### config.mk
export PLATFORM = ihp-sg13g2
export DESIGN_NAME = eth_mac_rx_flat
export DESIGN_NICKNAME = d
export VERILOG_FILES = /design/src/rtl/eth_pkg.sv /design/src/rtl/eth_mac_rx_if.sv /design/src/rtl/crc32_gen.sv /design/src/rtl/eth_mac_rx.sv /design/src/flat_wrapper.sv
export SDC_FILE = /design/constraint.sdc
export NUM_CORES = 1
export LEC_CHECK = 0
export BUFFER_PORTS_ARGS = -buffer_cell sg13g2_buf_2
export CAP_MARGIN = 20
export CORE_ASPECT_RATIO = 1.5
export CORE_MARGIN = 24
export CORE_UTILIZATION = 30
export DETAILED_ROUTE_END_ITERATION = 16
export PLACE_DENSITY_LB_ADDON = 0.15
export SYNTH_ARGS = -nofsm -noshare
export SYNTH_HDL_FRONTEND = slang
export SYNTH_SLANG_ARGS = --single-unit
### constraint.sdc
create_clock -name clk -period 7 [get_ports clk]
set_input_delay 1.4 -clock clk [delete_from_list [all_inputs] [get_ports clk]]
set_output_delay 1.4 -clock clk [all_outputs]
set_load 0.02 [all_outputs]
### src/rtl/eth_pkg.sv
// Shared Ethernet definitions: receive FSM states, framing constants and a byte-wide CRC-32 step.
package eth_pkg;

    typedef enum logic [1:0] {
        WAIT_IDLE = 2'd0,
        IDLE      = 2'd1,
        PREAMBLE  = 2'd2,
        DATA      = 2'd3
    } rx_state_e;

    localparam logic [7:0] ETH_PREAMBLE_BYTE = 8'h55;
    localparam logic [7:0] ETH_SFD_BYTE      = 8'hD5;
    localparam int         ETH_FCS_LEN       = 4;

    // Reflected IEEE 802.3 polynomial, LSB of the byte first.
    function automatic logic [31:0] crc32_byte(input logic [31:0] crc, input logic [7:0] data);
        logic [31:0] c;
        c = crc ^ {24'h0, data};
        for (int i = 0; i < 8; i++) begin
            c = c[0] ? ((c >> 1) ^ 32'hEDB8_8320) : (c >> 1);
        end
        return c;
    endfunction

endpackage

### src/rtl/eth_mac_rx_if.sv
// GMII receive pins and frame-stream outputs of eth_mac_rx.
// With ETH_RX_STATS_EN defined the good/bad frame counters are carried as well.
interface eth_mac_rx_if;
    logic [7:0]  gmii_rxd;
    logic        gmii_rx_dv;
    logic        gmii_rx_er;
    logic [7:0]  rx_data;
    logic        rx_valid;
    logic        rx_sof;
    logic        rx_done;
    logic [15:0] rx_len;
    logic        rx_crc_ok;
    logic        rx_err;
`ifdef ETH_RX_STATS_EN
    logic [31:0] stat_good;
    logic [31:0] stat_bad;

    modport master (
        output gmii_rxd, gmii_rx_dv, gmii_rx_er,
        input  rx_data, rx_valid, rx_sof, rx_done, rx_len, rx_crc_ok, rx_err, stat_good, stat_bad
    );
    modport slave (
        input  gmii_rxd, gmii_rx_dv, gmii_rx_er,
        output rx_data, rx_valid, rx_sof, rx_done, rx_len, rx_crc_ok, rx_err, stat_good, stat_bad
    );
`else
    modport master (
        output gmii_rxd, gmii_rx_dv, gmii_rx_er,
        input  rx_data, rx_valid, rx_sof, rx_done, rx_len, rx_crc_ok, rx_err
    );
    modport slave (
        input  gmii_rxd, gmii_rx_dv, gmii_rx_er,
        output rx_data, rx_valid, rx_sof, rx_done, rx_len, rx_crc_ok, rx_err
    );
`endif
endinterface

### src/rtl/crc32_gen.sv
// Byte-serial Ethernet CRC-32 shared by the TX and RX MACs; crc_out is the complemented running value.
module crc32_gen
    import eth_pkg::*;
(
    input  logic        clk,
    input  logic        rst_n,
    input  logic        init,
    input  logic        calc,
    input  logic [7:0]  data_in,
    output logic [31:0] crc_out
);
    logic [31:0] crc_q;
    logic [31:0] crc_d;

    always_comb begin
        crc_d = crc_q;
        if (init) begin
            crc_d = 32'hFFFF_FFFF;
        end else if (calc) begin
            crc_d = crc32_byte(crc_q, data_in);
        end
    end

    always_ff @(posedge clk or negedge rst_n) begin
        if (!rst_n) begin
            crc_q <= 32'hFFFF_FFFF;
        end else begin
            crc_q <= crc_d;
        end
    end

    assign crc_out = ~crc_q;

endmodule

### src/rtl/eth_mac_rx.sv
// GMII receive MAC: strips preamble/SFD, streams the payload with the FCS held back, reports status per frame.
// Define ETH_RX_STATS_EN to add the stat_good/stat_bad frame counters.
module eth_mac_rx
    import eth_pkg::*;
#(
    parameter int MIN_FRAME_LEN = 64,
    parameter int MAX_FRAME_LEN = 1518
) (
    input  logic        clk,
    input  logic        rst,
    eth_mac_rx_if.slave bus
);
    localparam logic [15:0] MIN_LEN = 16'(MIN_FRAME_LEN);
    localparam logic [15:0] MAX_LEN = 16'(MAX_FRAME_LEN);
    localparam logic [15:0] FCS_LEN = 16'(ETH_FCS_LEN);

    logic [7:0]      rxd_q;
    logic            dv_q;
    logic            er_q;
    logic            live_q;
    rx_state_e       state_q;
    rx_state_e       state_d;
    logic [3:0][7:0] dly_q;
    logic [3:0][7:0] dly_d;
    logic [15:0]     count_q;
    logic [15:0]     count_d;
    logic            er_flag_q;
    logic            er_flag_d;
    logic [7:0]      rx_data_q;
    logic [7:0]      rx_data_d;
    logic            rx_valid_q;
    logic            rx_valid_d;
    logic            rx_sof_q;
    logic            rx_sof_d;
    logic            rx_done_q;
    logic            rx_done_d;
    logic [15:0]     rx_len_q;
    logic [15:0]     rx_len_d;
    logic            rx_crc_ok_q;
    logic            rx_crc_ok_d;
    logic            rx_err_q;
    logic            rx_err_d;
    logic            shift;
    logic            emit;
    logic            sfd_seen;
    logic            eof;
    logic            have_fcs;
    logic [31:0]     crc_out;

    // live_q keeps WAIT_IDLE from trusting the reset value of dv_q before a real sample exists.
    always_ff @(posedge clk or posedge rst) begin
        if (rst) begin
            rxd_q  <= '0;
            dv_q   <= 1'b0;
            er_q   <= 1'b0;
            live_q <= 1'b0;
        end else begin
            rxd_q  <= bus.gmii_rxd;
            dv_q   <= bus.gmii_rx_dv;
            er_q   <= bus.gmii_rx_er;
            live_q <= 1'b1;
        end
    end

    always_ff @(posedge clk or posedge rst) begin
        if (rst) begin
            state_q <= WAIT_IDLE;
        end else begin
            state_q <= state_d;
        end
    end

    always_comb begin
        state_d = state_q;
        case (state_q)
            WAIT_IDLE: if (live_q && !dv_q) state_d = IDLE;
            IDLE: begin
                if (dv_q) state_d = (rxd_q == ETH_PREAMBLE_BYTE) ? PREAMBLE : WAIT_IDLE;
            end
            PREAMBLE: begin
                if (!dv_q)                           state_d = IDLE;
                else if (rxd_q == ETH_SFD_BYTE)      state_d = DATA;
                else if (rxd_q != ETH_PREAMBLE_BYTE) state_d = WAIT_IDLE;
            end
            DATA: if (!dv_q) state_d = IDLE;
            default: state_d = WAIT_IDLE;
        endcase
    end

    always_comb begin
        sfd_seen = (state_q == PREAMBLE) && dv_q && (rxd_q == ETH_SFD_BYTE);
        shift    = (state_q == DATA) && dv_q;
        eof      = (state_q == DATA) && !dv_q;
        emit     = shift && (count_q >= FCS_LEN);
        have_fcs = count_q >= FCS_LEN;

        dly_d       = dly_q;
        count_d     = count_q;
        er_flag_d   = er_flag_q;
        rx_data_d   = rx_data_q;
        rx_valid_d  = 1'b0;
        rx_sof_d    = 1'b0;
        rx_done_d   = 1'b0;
        rx_len_d    = '0;
        rx_crc_ok_d = 1'b0;
        rx_err_d    = 1'b0;

        if (sfd_seen) begin
            count_d   = '0;
            er_flag_d = 1'b0;
        end
        if (shift) begin
            dly_d = {dly_q[2:0], rxd_q};
            if (count_q != 16'hFFFF) count_d = count_q + 16'd1;
            if (er_q) er_flag_d = 1'b1;
        end
        // The oldest delay-line byte is payload once a newer byte proves it is not FCS.
        if (emit) begin
            rx_data_d  = dly_q[3];
            rx_valid_d = 1'b1;
            rx_sof_d   = (count_q == FCS_LEN);
        end
        if (eof) begin
            rx_done_d   = 1'b1;
            rx_len_d    = have_fcs ? (count_q - FCS_LEN) : 16'd0;
            rx_crc_ok_d = have_fcs && ({dly_q[0], dly_q[1], dly_q[2], dly_q[3]} == crc_out);
            rx_err_d    = er_flag_q || (count_q < MIN_LEN) || (count_q > MAX_LEN) || !rx_crc_ok_d;
        end
    end

    always_ff @(posedge clk or posedge rst) begin
        if (rst) begin
            dly_q       <= '0;
            count_q     <= '0;
            er_flag_q   <= 1'b0;
            rx_data_q   <= '0;
            rx_valid_q  <= 1'b0;
            rx_sof_q    <= 1'b0;
            rx_done_q   <= 1'b0;
            rx_len_q    <= '0;
            rx_crc_ok_q <= 1'b0;
            rx_err_q    <= 1'b0;
        end else begin
            dly_q       <= dly_d;
            count_q     <= count_d;
            er_flag_q   <= er_flag_d;
            rx_data_q   <= rx_data_d;
            rx_valid_q  <= rx_valid_d;
            rx_sof_q    <= rx_sof_d;
            rx_done_q   <= rx_done_d;
            rx_len_q    <= rx_len_d;
            rx_crc_ok_q <= rx_crc_ok_d;
            rx_err_q    <= rx_err_d;
        end
    end

    crc32_gen u_crc (
        .clk     (clk),
        .rst_n   (!rst),
        .init    (sfd_seen),
        .calc    (emit),
        .data_in (dly_q[3]),
        .crc_out (crc_out)
    );

    assign bus.rx_data   = rx_data_q;
    assign bus.rx_valid  = rx_valid_q;
    assign bus.rx_sof    = rx_sof_q;
    assign bus.rx_done   = rx_done_q;
    assign bus.rx_len    = rx_len_q;
    assign bus.rx_crc_ok = rx_crc_ok_q;
    assign bus.rx_err    = rx_err_q;

`ifdef ETH_RX_STATS_EN
    logic [31:0] stat_good_q;
    logic [31:0] stat_good_d;
    logic [31:0] stat_bad_q;
    logic [31:0] stat_bad_d;

    always_comb begin
        stat_good_d = stat_good_q;
        stat_bad_d  = stat_bad_q;
        if (rx_done_d) begin
            if (rx_err_d) stat_bad_d  = stat_bad_q + 32'd1;
            else          stat_good_d = stat_good_q + 32'd1;
        end
    end

    always_ff @(posedge clk or posedge rst) begin
        if (rst) begin
            stat_good_q <= '0;
            stat_bad_q  <= '0;
        end else begin
            stat_good_q <= stat_good_d;
            stat_bad_q  <= stat_bad_d;
        end
    end

    assign bus.stat_good = stat_good_q;
    assign bus.stat_bad  = stat_bad_q;
`endif

endmodule
### src/flat_wrapper.sv
// flat-port wrapper written by rule: the top's interface ports become plain ports
module eth_mac_rx_flat import eth_pkg::*;
#(
    parameter int MIN_FRAME_LEN = 64,
    parameter int MAX_FRAME_LEN = 1518
)
  (clk, rst, bus_gmii_rxd, bus_gmii_rx_dv, bus_gmii_rx_er, bus_rx_data, bus_rx_valid, bus_rx_sof, bus_rx_done, bus_rx_len, bus_rx_crc_ok, bus_rx_err);
  eth_mac_rx_if bus_i ();
  input  logic clk;
  input  logic rst;
  input wire logic [$bits(bus_i.gmii_rxd)-1:0] bus_gmii_rxd;
  input wire logic [$bits(bus_i.gmii_rx_dv)-1:0] bus_gmii_rx_dv;
  input wire logic [$bits(bus_i.gmii_rx_er)-1:0] bus_gmii_rx_er;
  output wire logic [$bits(bus_i.rx_data)-1:0] bus_rx_data;
  output wire logic [$bits(bus_i.rx_valid)-1:0] bus_rx_valid;
  output wire logic [$bits(bus_i.rx_sof)-1:0] bus_rx_sof;
  output wire logic [$bits(bus_i.rx_done)-1:0] bus_rx_done;
  output wire logic [$bits(bus_i.rx_len)-1:0] bus_rx_len;
  output wire logic [$bits(bus_i.rx_crc_ok)-1:0] bus_rx_crc_ok;
  output wire logic [$bits(bus_i.rx_err)-1:0] bus_rx_err;
  assign bus_i.gmii_rxd = bus_gmii_rxd;
  assign bus_i.gmii_rx_dv = bus_gmii_rx_dv;
  assign bus_i.gmii_rx_er = bus_gmii_rx_er;
  assign bus_rx_data = bus_i.rx_data;
  assign bus_rx_valid = bus_i.rx_valid;
  assign bus_rx_sof = bus_i.rx_sof;
  assign bus_rx_done = bus_i.rx_done;
  assign bus_rx_len = bus_i.rx_len;
  assign bus_rx_crc_ok = bus_i.rx_crc_ok;
  assign bus_rx_err = bus_i.rx_err;
  eth_mac_rx #(.MIN_FRAME_LEN(MIN_FRAME_LEN), .MAX_FRAME_LEN(MAX_FRAME_LEN)) u_core (.clk(clk), .rst(rst), .bus(bus_i));
endmodule
---- Word level (Yosys, flattened, before mapping) ----
Cells that the tools add are included.
word-level totals
  memories kept ........................... 0
  RAM bits ................................ 0
  output and inout bits ................... 29
  input bits .............................. 12
  bits in read-only memories .............. 0
  bits in latches ......................... 0
  register bits ........................... 123
  word-level logic and storage cells ...... 93
cells by class
  equality and inequality tests ........... 13
  muxes and demuxes ....................... 31
  div/mod/pow operators ................... 0
  bitwise logic cells ..................... 10
  $add $sub $neg .......................... 2
  shift-type cells ........................ 0
  order comparisons ....................... 3
  reductions and logical operators ........ 15
  multipliers ............................. 0
operators with widths
  cell                                                                                  number
  32-bit two-way mux                                                                    10
  13-bit NOT with 14-bit output                                                         8
  16-bit two-way mux                                                                    5
  32-bit == test                                                                        1
  32-bit NOT                                                                            1
  32-bit by 8-bit bitwise XOR with 32-bit output                                        1
  16-bit by 1-bit adder with 16-bit output, second input constant                       1
  16-bit by 3-bit == test with 1-bit output, second input constant                      1
  16-bit by 3-bit greater-or-equal comparator with 1-bit output, second input constant  1
  16-bit by 11-bit > comparator with 1-bit output, second input constant                1
  16-bit by 7-bit < comparator with 1-bit output, second input constant                 1
  16-bit != test, second input constant                                                 1
  16-bit by 3-bit subtractor with 16-bit output, second input constant                  1
  2-bit two-way mux                                                                     7
  8-bit by 7-bit == test with 1-bit output, second input constant                       1
  8-bit == test, second input constant                                                  1
  1-bit two-way mux                                                                     8
  8-bit by 7-bit != test with 1-bit output, second input constant                       1
  2-bit case mux with 4 select lines                                                    1
  1-bit logical AND                                                                     7
  2-bit == test, second input constant                                                  2
  2-bit by 1-bit != test with 1-bit output, second input constant                       2
  4-bit != test, second input constant                                                  1
  4-bit AND reduction                                                                   1
  other kinds (6)                                                                       9

---- Logic depth before layout (Yosys ltp) ----
Gate-level depths: netlist of the first run.
  depth in word-level cells ............... 19
  mapped depth ............................ 9
  mapped depth without buffers ............ 6

---- Cells and area by module ----
From an unflattened synthesis of the first run, not the netlist that was laid out.
second synthesis, totals
  cells, all modules ...................... 563
  area, all modules ....................... 11044.1 sq um
modules (own cells, without submodules)
  module      cells each  times used  area an instance (sq um)
  eth_mac_rx  352         1           7544.2
  crc32_gen   211         1           3500.0

---- Worst setup path after synthesis of the first run ----
OpenSTA, ideal clock, no wires.
  path kind ............................... register to output
  start point ............................. register u_core.rx_data_q[0], in the netlist u_core.bus.rx_data[0]
  end point ............................... output bus_rx_data[0]
  data required time ...................... 5.600 ns
  arrival ................................. 0.211 ns
  cell stages (with the launch flop) ...... 1
  slack ................................... 5.389 ns
  cells stage by stage .................... dfrbpq_1
RTL lines
  element                 RTL line            text
  start, declared         eth_mac_rx.sv:29    logic [7:0] rx_data_q;
  start signal, assigned  eth_mac_rx.sv:147   rx_data_q <= rx_data_d;
  end, declared           flat_wrapper.sv:14  output wire logic [$bits(bus_i.rx_data)-1:0] bus_rx_data;
No word-level cell between the ends.

==> out/summary.txt, run 1 <==
Post-DRT Antenna Nets - 0
Max-cap violations - 0
Count of cells resized by post-cts repair - 0
Clock-pin slew on the worst setup and hold paths - 0.02 ns
Most instantiated library cell after synthesis - dfrbpq_1
Well-tap cell count - 0
Fin nets - 636
Ranking of synthesized cells by area - dfrbpq_1, xnor2_1, mux2_1
Number of ports placed on the die boundary - 41
CTS HTree Levels - 5
Cell Pwr Density - 154 nW/um^2
Total detailed-routing wirelength - 21300 um
Worst flop-to-flop path endpoint - u_core.u_crc.crc_q[14]
Kind of start point of the critical path - input pin
Clock period minus worst slack - 2.40 ns
Hold Fails Final Rpt - 0
Wire length of the first global-routing pass - 31800 um
Die extent in x - 202 um
Sink Count - 123
Number of post-CTS setup repair buffers - 0
Clock Power Share - 0.494
Input/output buffers - 40
Mapped Nets - 537
GRT Residual Overflow - 0
Number of iterations in the first detailed-routing pass - 4
Sum Neg Setup Slack - 0 ns
Maximum vdd ir drop - 0.00708 V
Initial antenna violation count - 0
Diodes inserted - 0
Post-route cell area - 12500 um^2
Min-Delay Path Class - register to register
Max FO, Critical Path - 8
Post-synthesis area per instance - 20.3 um^2
Distinct cells, synth - 29
Part of the cycle the worst path needs - 0.343
RSZ-0062 raised after global routing - no
Type of the worst setup path - input pin to async pin
Net switching fraction of the power - 0.145
CP Capture Type - async pin
Launching instance or port of the critical path - rst
Worst R2R Start - u_core.count_q[3]
Worst r2r path cells - 11
Dominant cell type by area after synthesis - dfrbpq_1
Die span in y - 279 um
Clock latency on the worst-skew pair - 0.37 ns
Yosys reg bits - 123
Most numerous cell types in the synthesized netlist - dfrbpq_1, xnor2_1, o21ai_1
Final-report max-slew violation count - 0
Combined global-route utilization of all metal layers - 0.0512
Maximum count of clock buffers along a single path - 3
Wire length per cell - 33.9 um
Main synth FF type - dfrbpq_1
Cell Area, Synth - 10700 um^2
Total number of vias - 4077
Effective utilization at floorplan - 0.307
Termination of the worst setup path - u_core.count_q[8]
Pins over their fanout limit - 1
Actual slew at the worst max-slew pin - 0.573 ns
Die Area - 56400 um^2
Total CTS buffers - 49
CTS tree - built
Internal power - 1.64 mW
Routability congestion estimate from global placement - 0.468
Initial DRC count - 237
Data required time at the worst endpoint - 7.18 ns
Yosys top cell area share - 0.564
Via count of the first global-routing pass - 4324
Register-to-Register Setup Slack - 4.75 ns
Gate Count Post-Synth - 525
Cell chosen for the clock root - buf_8
Arrival time worst endpoint - 2.58 ns
Combinational Power Share - 0.007
Cts-stage hold buffer count - 0
Violations in the final reports - max-fanout violations
Leakage component of the power - 1480 nW
Final setup violation count - 0
Net Sw Power - 278 uW
Hpwl dp - 15900 um
Fraction of layout cells with a size suffix above 1 - 0.147
Number of cell rows - 60
Maximum number of pins on one net before global-route repair - 17
Floorplan Core Area - 34800 um^2
Sequential element share of the synthesized area - 0.564
Outcome - finished with violations
Placed cell area - 10900 um^2
Post-synthesis to final-layout area growth - 16.6%
Relative slew slack - 0.772
Mean number of vias per cell - 6.50
Remaining routing DRC violations - 0
Highest clock rate - 417 MHz
Power share of the sequential group - 0.499
Total number of yosys warnings - 1
Skew final - 0.00633 ns
## per-stage QoR
step / worst slack (ns) / cells / utilization / power (mW) / hold slack [ns]
finish: 4.60 / 627 / 0.357 / 1.92 / 0.295
global route: 4.48 / 627 / 0.357 / 1.96 / 0.314
CTS: 4.58 / 627 / 0.357 / 1.93 / 0.300
detailed placement: 4.19 / 573 / 0.313 / 0.977 / 0.293
global placement: 4.23 / 573 / 0.313 / 0.977 / 0.292
floorplan: 3.29 / 525 / - / 0.974 / 0.274
## worst max-delay path, cell delays in order
cell   delay, ns
buf_2       0.06
inv_1       0.10
buf_1       0.23
buf_1       0.26
buf_1       0.26
buf_1       0.27
## cells by family (layout without fill, tap and decap cells)
family | after synthesis | count (layout) | share of synthesized area
AND/OR/NAND/NOR | 138 | 138 | 0.118
flip-flops | 123 | 123 | 0.564
XOR/XNOR | 102 | 102 | 0.139
AO/OA/AOI/OAI | 68 | 68 | 0.0591
buffers and inverters | 53 | 155 | 0.0506
multiplexers | 40 | 40 | 0.0683
other | 1 | 1 | 0.000680
## flip-flops by register name (all words and copies together), names as in the netlist
register              count
u_core.er_q               1
u_core.bus.rx_valid       1
u_core.state_q            2
u_core.count_q           16
u_core.er_flag_q          1
u_core.bus.rx_data        8
u_core.rxd_q              8
u_core.bus.rx_crc_ok      1
u_core.bus.rx_err         1
u_core.bus.rx_done        1
u_core.dv_q               1
u_core.live_q             1
u_core.u_crc.crc_q       32
u_core.bus.rx_len        16
u_core.dly_q             32
u_core.bus.rx_sof         1
## worst min-delay path by stage
stage	startpoint	endpoint	slack (ns)	cells after the start
2_1_floorplan	u_core.u_crc.crc_q[7]	u_core.u_crc.crc_q[7]	0.27	2
3_3_place_gp	u_core.u_crc.crc_q[2]	u_core.u_crc.crc_q[2]	0.29	2
3_5_place_dp	u_core.u_crc.crc_q[2]	u_core.u_crc.crc_q[2]	0.29	2
4_1_cts	u_core.u_crc.crc_q[2]	u_core.u_crc.crc_q[2]	0.30	2
5_1_grt	u_core.u_crc.crc_q[0]	u_core.u_crc.crc_q[0]	0.31	2
6_report	u_core.u_crc.crc_q[2]	u_core.u_crc.crc_q[2]	0.30	2
## routing by layer
metal / wire, um / track usage / part of all wire / vias to the layer above
Metal5: 0 / 0 / 0 / -
Metal4: 1010 / 0.00290 / 0.048 / 0
Metal3: 8130 / 0.0695 / 0.38 / 92
Metal2: 12100 / 0.141 / 0.57 / 1896
Metal1: - / - / - / 2089
## cells in the final DEF (no fill, tap or decap), drive strengths merged, types with 11 or more instances in the layout
master / count
nor4: 11
xor2: 42
mux2: 40
nand3: 43
buf: 137
a21oi: 12
o21ai: 52
inv: 18
xnor2: 60
nor2: 26
dfrbpq: 123
## area by class of cell
cell class	instances	area, um^2
clock buffers	49	1500
clock inverters	5	27.2
fillers	2205	22400
inverters	13	72.6
multi-input cells	348	4100
flip-flops and latches	123	6030
tie cells	1	7.26
repair buffers	88	711
## power by group through the flow
stage / Combinational, mW / Clock (mW) / Sequential (mW)
finish: 0.0144 / 0.946 / 0.955
global route: 0.0163 / 0.992 / 0.955
CTS: 0.0148 / 0.957 / 0.955
detailed placement: 0.0148 / 0 / 0.962
global placement: 0.0144 / 0 / 0.962
floorplan: 0.00797 / 0 / 0.966
Power figures use the tool's default switching activity.
==> inputs of run 2 (changes only) <==
- ABC_AREA: default -> 1
- clock period: 7 -> 2.3 ns (I/O delays scaled with it)
==> run 2 against run 1 <==
  * Power rose to 3.1 times the previous value
  * Clock-buffer cell count stayed put
  * Setup slack lost 4.0 ns
  * Critical path type is now register to register
  * The flow still finishes with violations (max-fanout violations)
  * Sequential power rose to 3.1 times the previous value
  * Routed wire length rose by 11%
==> out/summary.txt, run 2 <==
Sequential element share of the synthesized area - 0.537 (-0.0276)
Kind of start point of the critical path - register
Outcome - finished with violations
Final standard cell utilization of the core - 0.355 (-0.00266)
Mean number of vias per cell - 6.23 (-4.2%)
Total number of vias - 4905 (+20%)
Max-cap violations - 0 (unchanged)
Global-route layer with the greatest usage - Metal2
Placed cell area - 11600 um^2 (+6.2%)
Fraction of layout cells with a size suffix above 1 - 0.139 (-0.00823)
Pins over their fanout limit - 1 (unchanged)
Floorplan Core Area - 37000 um^2 (+6.2%)
Maximum vdd ir drop - 0.00452 V (-36%)
Violations in the final reports - max-fanout violations
Well-tap cell count - 0 (unchanged)
Cell Area, Synth - 11200 um^2 (+5.1%)
Routing usage on Metal2 - 0.147 (+0.00589)
RSZ-0062 raised after global routing - no
Crit-path cells - inv_1 -> nand2b_2 -> nor2_1 -> nand2b_2 -> nor3_2 -> a21oi_2 -> nor2_2 -> buf_1 -> buf_1 -> nand2_1 -> o21ai_1
Effective utilization at floorplan - 0.303 (-0.00315)
Launching instance or port of the critical path - u_core.count_q[2]
Initial antenna violation count - 0 (unchanged)
Source of the worst hold timing path - bus_gmii_rxd[7]
Total number of yosys warnings - 1 (unchanged)
Layout filler cell count - 2375 (+7.7%)
Number of ports placed on the die boundary - 41 (unchanged)
Slowest cell delay on critical path - 0.20 ns (-0.07 ns)
Die extent in x - 206 um (+1.9%)
Data required time at the worst endpoint - 2.53 ns (-4.65 ns)
Final-report max-slew violation count - 0 (unchanged)
CTS HTree Levels - 5 (unchanged)
Mapped Nets - 681 (+27%)
CTS tree - built
Total CTS buffers - 49 (unchanged)
Max FO, Critical Path - 8 (unchanged)
Most frequent standard cell in the layout excluding fill and tap cells - dfrbpq_1
Wire length per cell - 29.9 um (-12%)
Min setup slack post-route - 0.601 ns (-4.00 ns)
Total detailed-routing wirelength - 23500 um (+11%)
Arrival time worst endpoint - 1.93 ns (-0.65 ns)
Sink Count - 123 (unchanged)
Parity-gate share of the synthesized area counting xor and xnor cells - 0.112 (-0.0262)
Via count of the first global-routing pass - 5008 (+16%)
Worst-path cell with the longest stage delay - dfrbpq_1
Routability congestion estimate from global placement - 0.514 (+10%)
Post-synthesis area per instance - 16.8 um^2 (-17%)
Hpwl dp - 18200 um (+14%)
Number of cell rows - 62 (+3.3%)
Die Area - 58700 um^2 (+4.1%)
Clock-pin slew on the worst setup and hold paths - 0.02 ns (about the same)
Post-DRT Antenna Nets - 0 (unchanged)
Cell Pwr Density - 459 nW/um^2 (+200%)
Mux share of post-synthesis cell area - 0.0113 (-0.0570)
Die span in y - 285 um (+2.1%)
Clock period minus worst slack - 1.70 ns
Initial DRC count - 237 (unchanged)
Hold Fails Final Rpt - 0 (unchanged)
Place WS - 0.598 ns (-3.59 ns)
Count of cells resized by post-cts repair - 0 (unchanged)
Main synth FF type - dfrbpq_1
Sum Neg Setup Slack - 0 ns (unchanged)
Largest registers - u_core.dly_q: 32 flops, u_core.u_crc.crc_q: 32 flops
Number of post-CTS setup repair buffers - 0 (unchanged)
Remaining routing DRC violations - 0 (unchanged)
Yosys reg bits - 123 (unchanged)
Leakage component of the power - 1570 nW (+6.1%)
Diodes inserted - 0 (unchanged)
Dominant cell type by area after synthesis - dfrbpq_1
Relative slew slack - 0.824 (+0.0524)
GRT Residual Overflow - 0 (unchanged)
Gate Count Post-Synth - 669 (+27%)
Compound-Gate Fraction of Synth Area - 0.0995 (+0.0403)
Total chip power - 6.03 mW (+210%)
Part of the cycle the worst path needs - 0.739
Min-Delay Path Class - input pin to register
Final-layout worst hold slack - 0.178 ns (-0.118 ns)
Type of the worst setup path - register to register
Clock latency on the worst-skew pair - 0.37 ns (about the same)
Combined global-route utilization of all metal layers - 0.0552 (+0.00394)
Ranking of synthesized cells by area - dfrbpq_1, xnor2_1, nand2_1
Wire length of the first global-routing pass - 35600 um (+12%)
Cell chosen for the clock root - buf_8
Distinct cells, synth - 32 (+10%)
Post-route cell area - 13100 um^2 (+5.4%)
Routing usage on Metal3 - 0.0754 (+0.00584)
Final setup violation count - 0 (unchanged)
CP Capture Type - register
Skew final - 0.00458 ns (-0.00175 ns)
Post-synthesis to final-layout area growth - 17.0%
Maximum count of clock buffers along a single path - 3 (unchanged)
Commonest non-fill, non-tap cells in the layout - dfrbpq_1, nand2_1, xnor2_1, inv_1, o21ai_1
Yosys top cell area share - 0.537 (-0.0276)
Maximum number of pins on one net before global-route repair - 17 (unchanged)
Most numerous cell types in the synthesized netlist - dfrbpq_1, nand2_1, xnor2_1
Highest clock rate - 588 MHz
Worst R2R Start - u_core.count_q[2]
Fin nets - 796 (+25%)
Placed Cells incl. Taps - 733 (+28%)
Cts-stage hold buffer count - 0 (unchanged)
Actual slew at the worst max-slew pin - 0.442 ns (-0.131 ns)
Number of standard cells in the final layout excluding fillers - 787 (+26%)
Number of iterations in the first detailed-routing pass - 4 (unchanged)
Synthesized-area fraction occupied by and/or/nand/nor cells - 0.174 (+0.0558)
Most instantiated library cell after synthesis - dfrbpq_1
Metal4 Resource Use GR - 0.00645 (+0.00355)
Input/output buffers - 40 (unchanged)
Combinational family with the most area after synthesis - simple AND/OR/NAND/NOR gates
run 2: changes by cell type after synthesis, moves of 5 or more:
cell     before  now
nand3_1      43   21
nor4_1       11    3
o21ai_1      52   58
a21oi_1      12   32
xnor2_1      60   70
xor2_1       42   17
nand4_1      10    5
inv_1        12   62
nor2_1       26   45
buf_1        22    8
mux2_1       38    7
a22oi_1       2   25
nand2_1      10  121
nand2_2       0    5
run 2: critical path: cells and delay by family (launching register included):
family,cells,cell delay [ns]
flops,1,0.20
buf+inv,3,0.49
simple gates,6,0.66
compound gates,2,0.21
run 2: metal layers:
layer	up-vias	routed length (um)
Metal1	2511	-
Metal2	2282	12700
Metal3	110	9070
Metal4	2	1770
Metal5	-	1
run 2: cell families (layout without fill, tap and decap cells):
group,after synthesis,after routing
AOI/OAI and AO/OA,117,117
and+or+nand+nor,241,241
muxes,7,7
xor gates and xnor gates,87,87
DFF,123,123
other,1,1
buffers and inverters,93,211
run 2: power by group:
| group | switching [mW] | total [mW] | internal, mW |
|---|---|---|---|
| combinational | 0.123 | 0.190 | 0.0664 |
| sequential | 0.0212 | 2.96 | 2.93 |
| clock | 0.815 | 2.88 | 2.06 |
| total | 0.959 | 6.03 | 5.06 |
run 2: layout make-up:
cell class	count	area, um^2	area share
flip-flops and latches	123	6030	0.459
multi-input cells	452	4460	0.340
clock buffers	49	1500	0.115
repair buffers	92	740	0.0564
inverters	65	365	0.0278
clock inverters	5	27.2	0.00207
tie cells	1	7.26	0.000553
run 2: worst paths after layout:
| path | end | slack, ns | cells past startpoint |
|---|---|---|---|
| setup / recovery | u_core.u_crc.crc_q[8] | 0.60 | 11 |
| hold / removal | u_core.rxd_q[7] | 0.18 | 1 |
| setup reg to reg | u_core.u_crc.crc_q[8] | 0.60 | 11 |
| hold reg to reg | u_core.u_crc.crc_q[13] | 0.29 | 2 |
| max in group asynchronous | u_core.rxd_q[4] | 1.31 | 4 |
| min in group asynchronous | u_core.u_crc.crc_q[11] | 0.42 | 2 |
==> inputs of run 3 (changes only) <==
- clock period: 2.3 -> 1.54 ns (I/O delays scaled with it)
==> run 3 against run 2 <==
  * The run still ends with max-fanout violations unresolved
  * Clock power grew 50%
  * Setup slack worse by 0.46 ns
  * Power increased by 50%
  * Non-clock buffer count up 51
  * Clock-buffer cell count unchanged
  * Die area is the same
  * Worst hold slack better by 0.0097 ns
  * Sequential share of layout area fell by 2.0 points
  * Critical path depth did not move
  * Largest power group unchanged
  * Critical path type unchanged
==> out/summary.txt, run 3 (synthesized netlist as in run 2, its figures left out) <==
Die Area - 58700 um^2 (unchanged)
Floorplan Core Area - 37000 um^2 (unchanged)
Effective utilization at floorplan - 0.303 (unchanged)
Total chip power - 9.06 mW (+50%)
Pins over their fanout limit - 1 (unchanged)
Placed cell area - 12000 um^2 (+3.0%)
Number of iterations in the first detailed-routing pass - 4 (unchanged)
Relative slew slack - 0.896 (+0.0716)
Fin nets - 847 (+6.4%)
Final standard cell utilization of the core - 0.371 (+0.0159)
Number of standard cells in the final layout excluding fillers - 838 (+6.5%)
Routability congestion estimate from global placement - 0.502 (-2.3%)
Wire length of the first global-routing pass - 37100 um (+4.1%)
Cell Pwr Density - 660 nW/um^2 (+44%)
Violations in the final reports - max-fanout violations
CP Capture Type - register
Initial DRC count - 256 (+8.0%)
GRT Residual Overflow - 0 (unchanged)
Data required time at the worst endpoint - 1.78 ns (-0.75 ns)
Clock period minus worst slack - 1.40 ns (-0.295 ns)
Die span in y - 285 um (unchanged)
Hpwl dp - 18800 um (+3.4%)
Clock-pin slew on the worst setup and hold paths - 0.02 ns (about the same)
Max FO, Critical Path - 7 (-1)
Hold Fails Final Rpt - 0 (unchanged)
Actual slew at the worst max-slew pin - 0.262 ns (-0.180 ns)
Combinational Power Share - 0.036 (+0.004)
Maximum number of pins on one net before global-route repair - 17 (unchanged)
Register-to-Register Setup Slack - 0.14 ns (-0.46 ns)
Part of the cycle the worst path needs - 0.912 (+0.173)
Type of the worst setup path - register to register
Combined global-route utilization of all metal layers - 0.0569 (+0.00177)
Arrival time worst endpoint - 1.64 ns (-0.29 ns)
Commonest non-fill, non-tap cells in the layout - dfrbpq_1, nand2_1, buf_1, xnor2_1, inv_1
Clock latency on the worst-skew pair - 0.37 ns (about the same)
Net Sw Power - 1.47 mW (+53%)
Maximum count of clock buffers along a single path - 3 (unchanged)
Total CTS buffers - 49 (unchanged)
CTS tree - built
Number of cell rows - 62 (unchanged)
Final-report max-slew violation count - 0 (unchanged)
Remaining routing DRC violations - 0 (unchanged)
Skew final - 0.00551 ns (+0.000926 ns)
Die extent in x - 206 um (unchanged)
Highest clock rate - 712 MHz (+21%)
Power share of the sequential group - 0.487 (-0.003)
Most frequent standard cell in the layout excluding fill and tap cells - dfrbpq_1
Post-synthesis to final-layout area growth - 22.2%
Min-Delay Path Class - input pin to async pin
Via count of the first global-routing pass - 5210 (+4.0%)
Leakage component of the power - 1540 nW (-1.9%)
Wire length per cell - 28.6 um (-4.2%)
CTS HTree Levels - 5 (unchanged)
Fraction of layout cells with a size suffix above 1 - 0.158 (+0.0190)
Net switching fraction of the power - 0.162 (+0.00274)
Outcome - finished with violations
Number of ports placed on the die boundary - 41 (unchanged)
Well-tap cell count - 0 (unchanged)
Total detailed-routing wirelength - 24000 um (+2.0%)
Post-route cell area - 13700 um^2 (+4.5%)
Post-DRT Antenna Nets - 0 (unchanged)
Total number of vias - 5063 (+3.2%)
Internal power - 7.59 mW (+50%)
Clock Power Share - 0.477 (about the same)
Largest registers - u_core.dly_q: 32 flops, u_core.u_crc.crc_q: 32 flops
Initial antenna violation count - 0 (unchanged)
Final setup violation count - 0 (unchanged)
Placed Cells incl. Taps - 767 (+4.6%)
Max-cap violations - 0 (unchanged)
Input/output buffers - 40 (unchanged)
Diodes inserted - 0 (unchanged)
Sink Count - 123 (unchanged)
Kind of start point of the critical path - register
Cell chosen for the clock root - buf_8
Mean number of vias per cell - 6.04 (-3.1%)
Maximum vdd ir drop - 0.00814 V (+80%)
## run 3: worst paths after layout
check | depth (start not counted) | start | end
worst min-delay path | 2 | rst | u_core.bus.rx_err
worst max-delay path | 11 | u_core.count_q[2] | u_core.u_crc.crc_q[1]
worst min register to register | 2 | u_core.rxd_q[2] | u_core.dly_q[2]
min in group clk | 2 | u_core.rxd_q[2] | u_core.dly_q[2]
max in group asynchronous | 4 | rst | u_core.rxd_q[2]
worst max register to register | 11 | u_core.count_q[2] | u_core.u_crc.crc_q[1]
## run 3: metrics by stage
stage          setup slack, ns  hold slack [ns]  setup TNS, ns
2_1_floorplan            0.307            0.258              0
5_1_grt                -0.0173            0.149        -0.0641
3_5_place_dp            0.0705            0.281              0
3_3_place_gp             0.102            0.284              0
6_report                 0.136            0.187              0
4_1_cts                 0.0557        0.0000608              0
## run 3: power groups by stage
stage	Clock (mW)	Sequential (mW)	Combinational, mW
6_report	4.32	4.41	0.326
5_1_grt	4.56	4.42	0.365
4_1_cts	4.37	4.41	0.319
3_5_place_dp	0	4.45	0.307
3_3_place_gp	0	4.44	0.304
2_1_floorplan	0	4.43	0.210
## run 3: metal layers
layer / part of all wire / global-route usage / routed length [um] / up-vias
Metal1: - / - / - / 2617
Metal3: 0.37 / 0.0752 / 8910 / 117
Metal5: 0 / 0 / 0 / -
Metal4: 0.048 / 0.00135 / 1160 / 0
Metal2: 0.58 / 0.161 / 13900 / 2329
## run 3: repair_timing
| action | in CTS | in global routing |
|---|---|---|
| hold buffers | 6 | 4 |
| hold endpoints to repair | 6 | 4 |
| setup endpoints to repair | 0 | 43 |
| setup buffers | 0 | 7 |
| resized for setup | 0 | 5 |
## run 3: layout make-up
class                      instances  area [um^2]
fill                            2352        23300
sequential                       123         6030
multi-input combinational        452         4470
clock buffer                      49         1500
timing repair buffer             143         1320
inverter                          65          368
clock inverter                     5         27.2
tie                                1         7.26
## run 3: critical path: stages, from the launching register on
cell	delay, ns
dfrbpq_1	0.20
inv_1	0.07
nand2b_2	0.06
nor2_1	0.10
nand2b_2	0.07
nor3_2	0.13
a21oi_2	0.15
nor2_2	0.10
buf_4	0.13
buf_1	0.14
nand2_1	0.08
o21ai_1	0.04
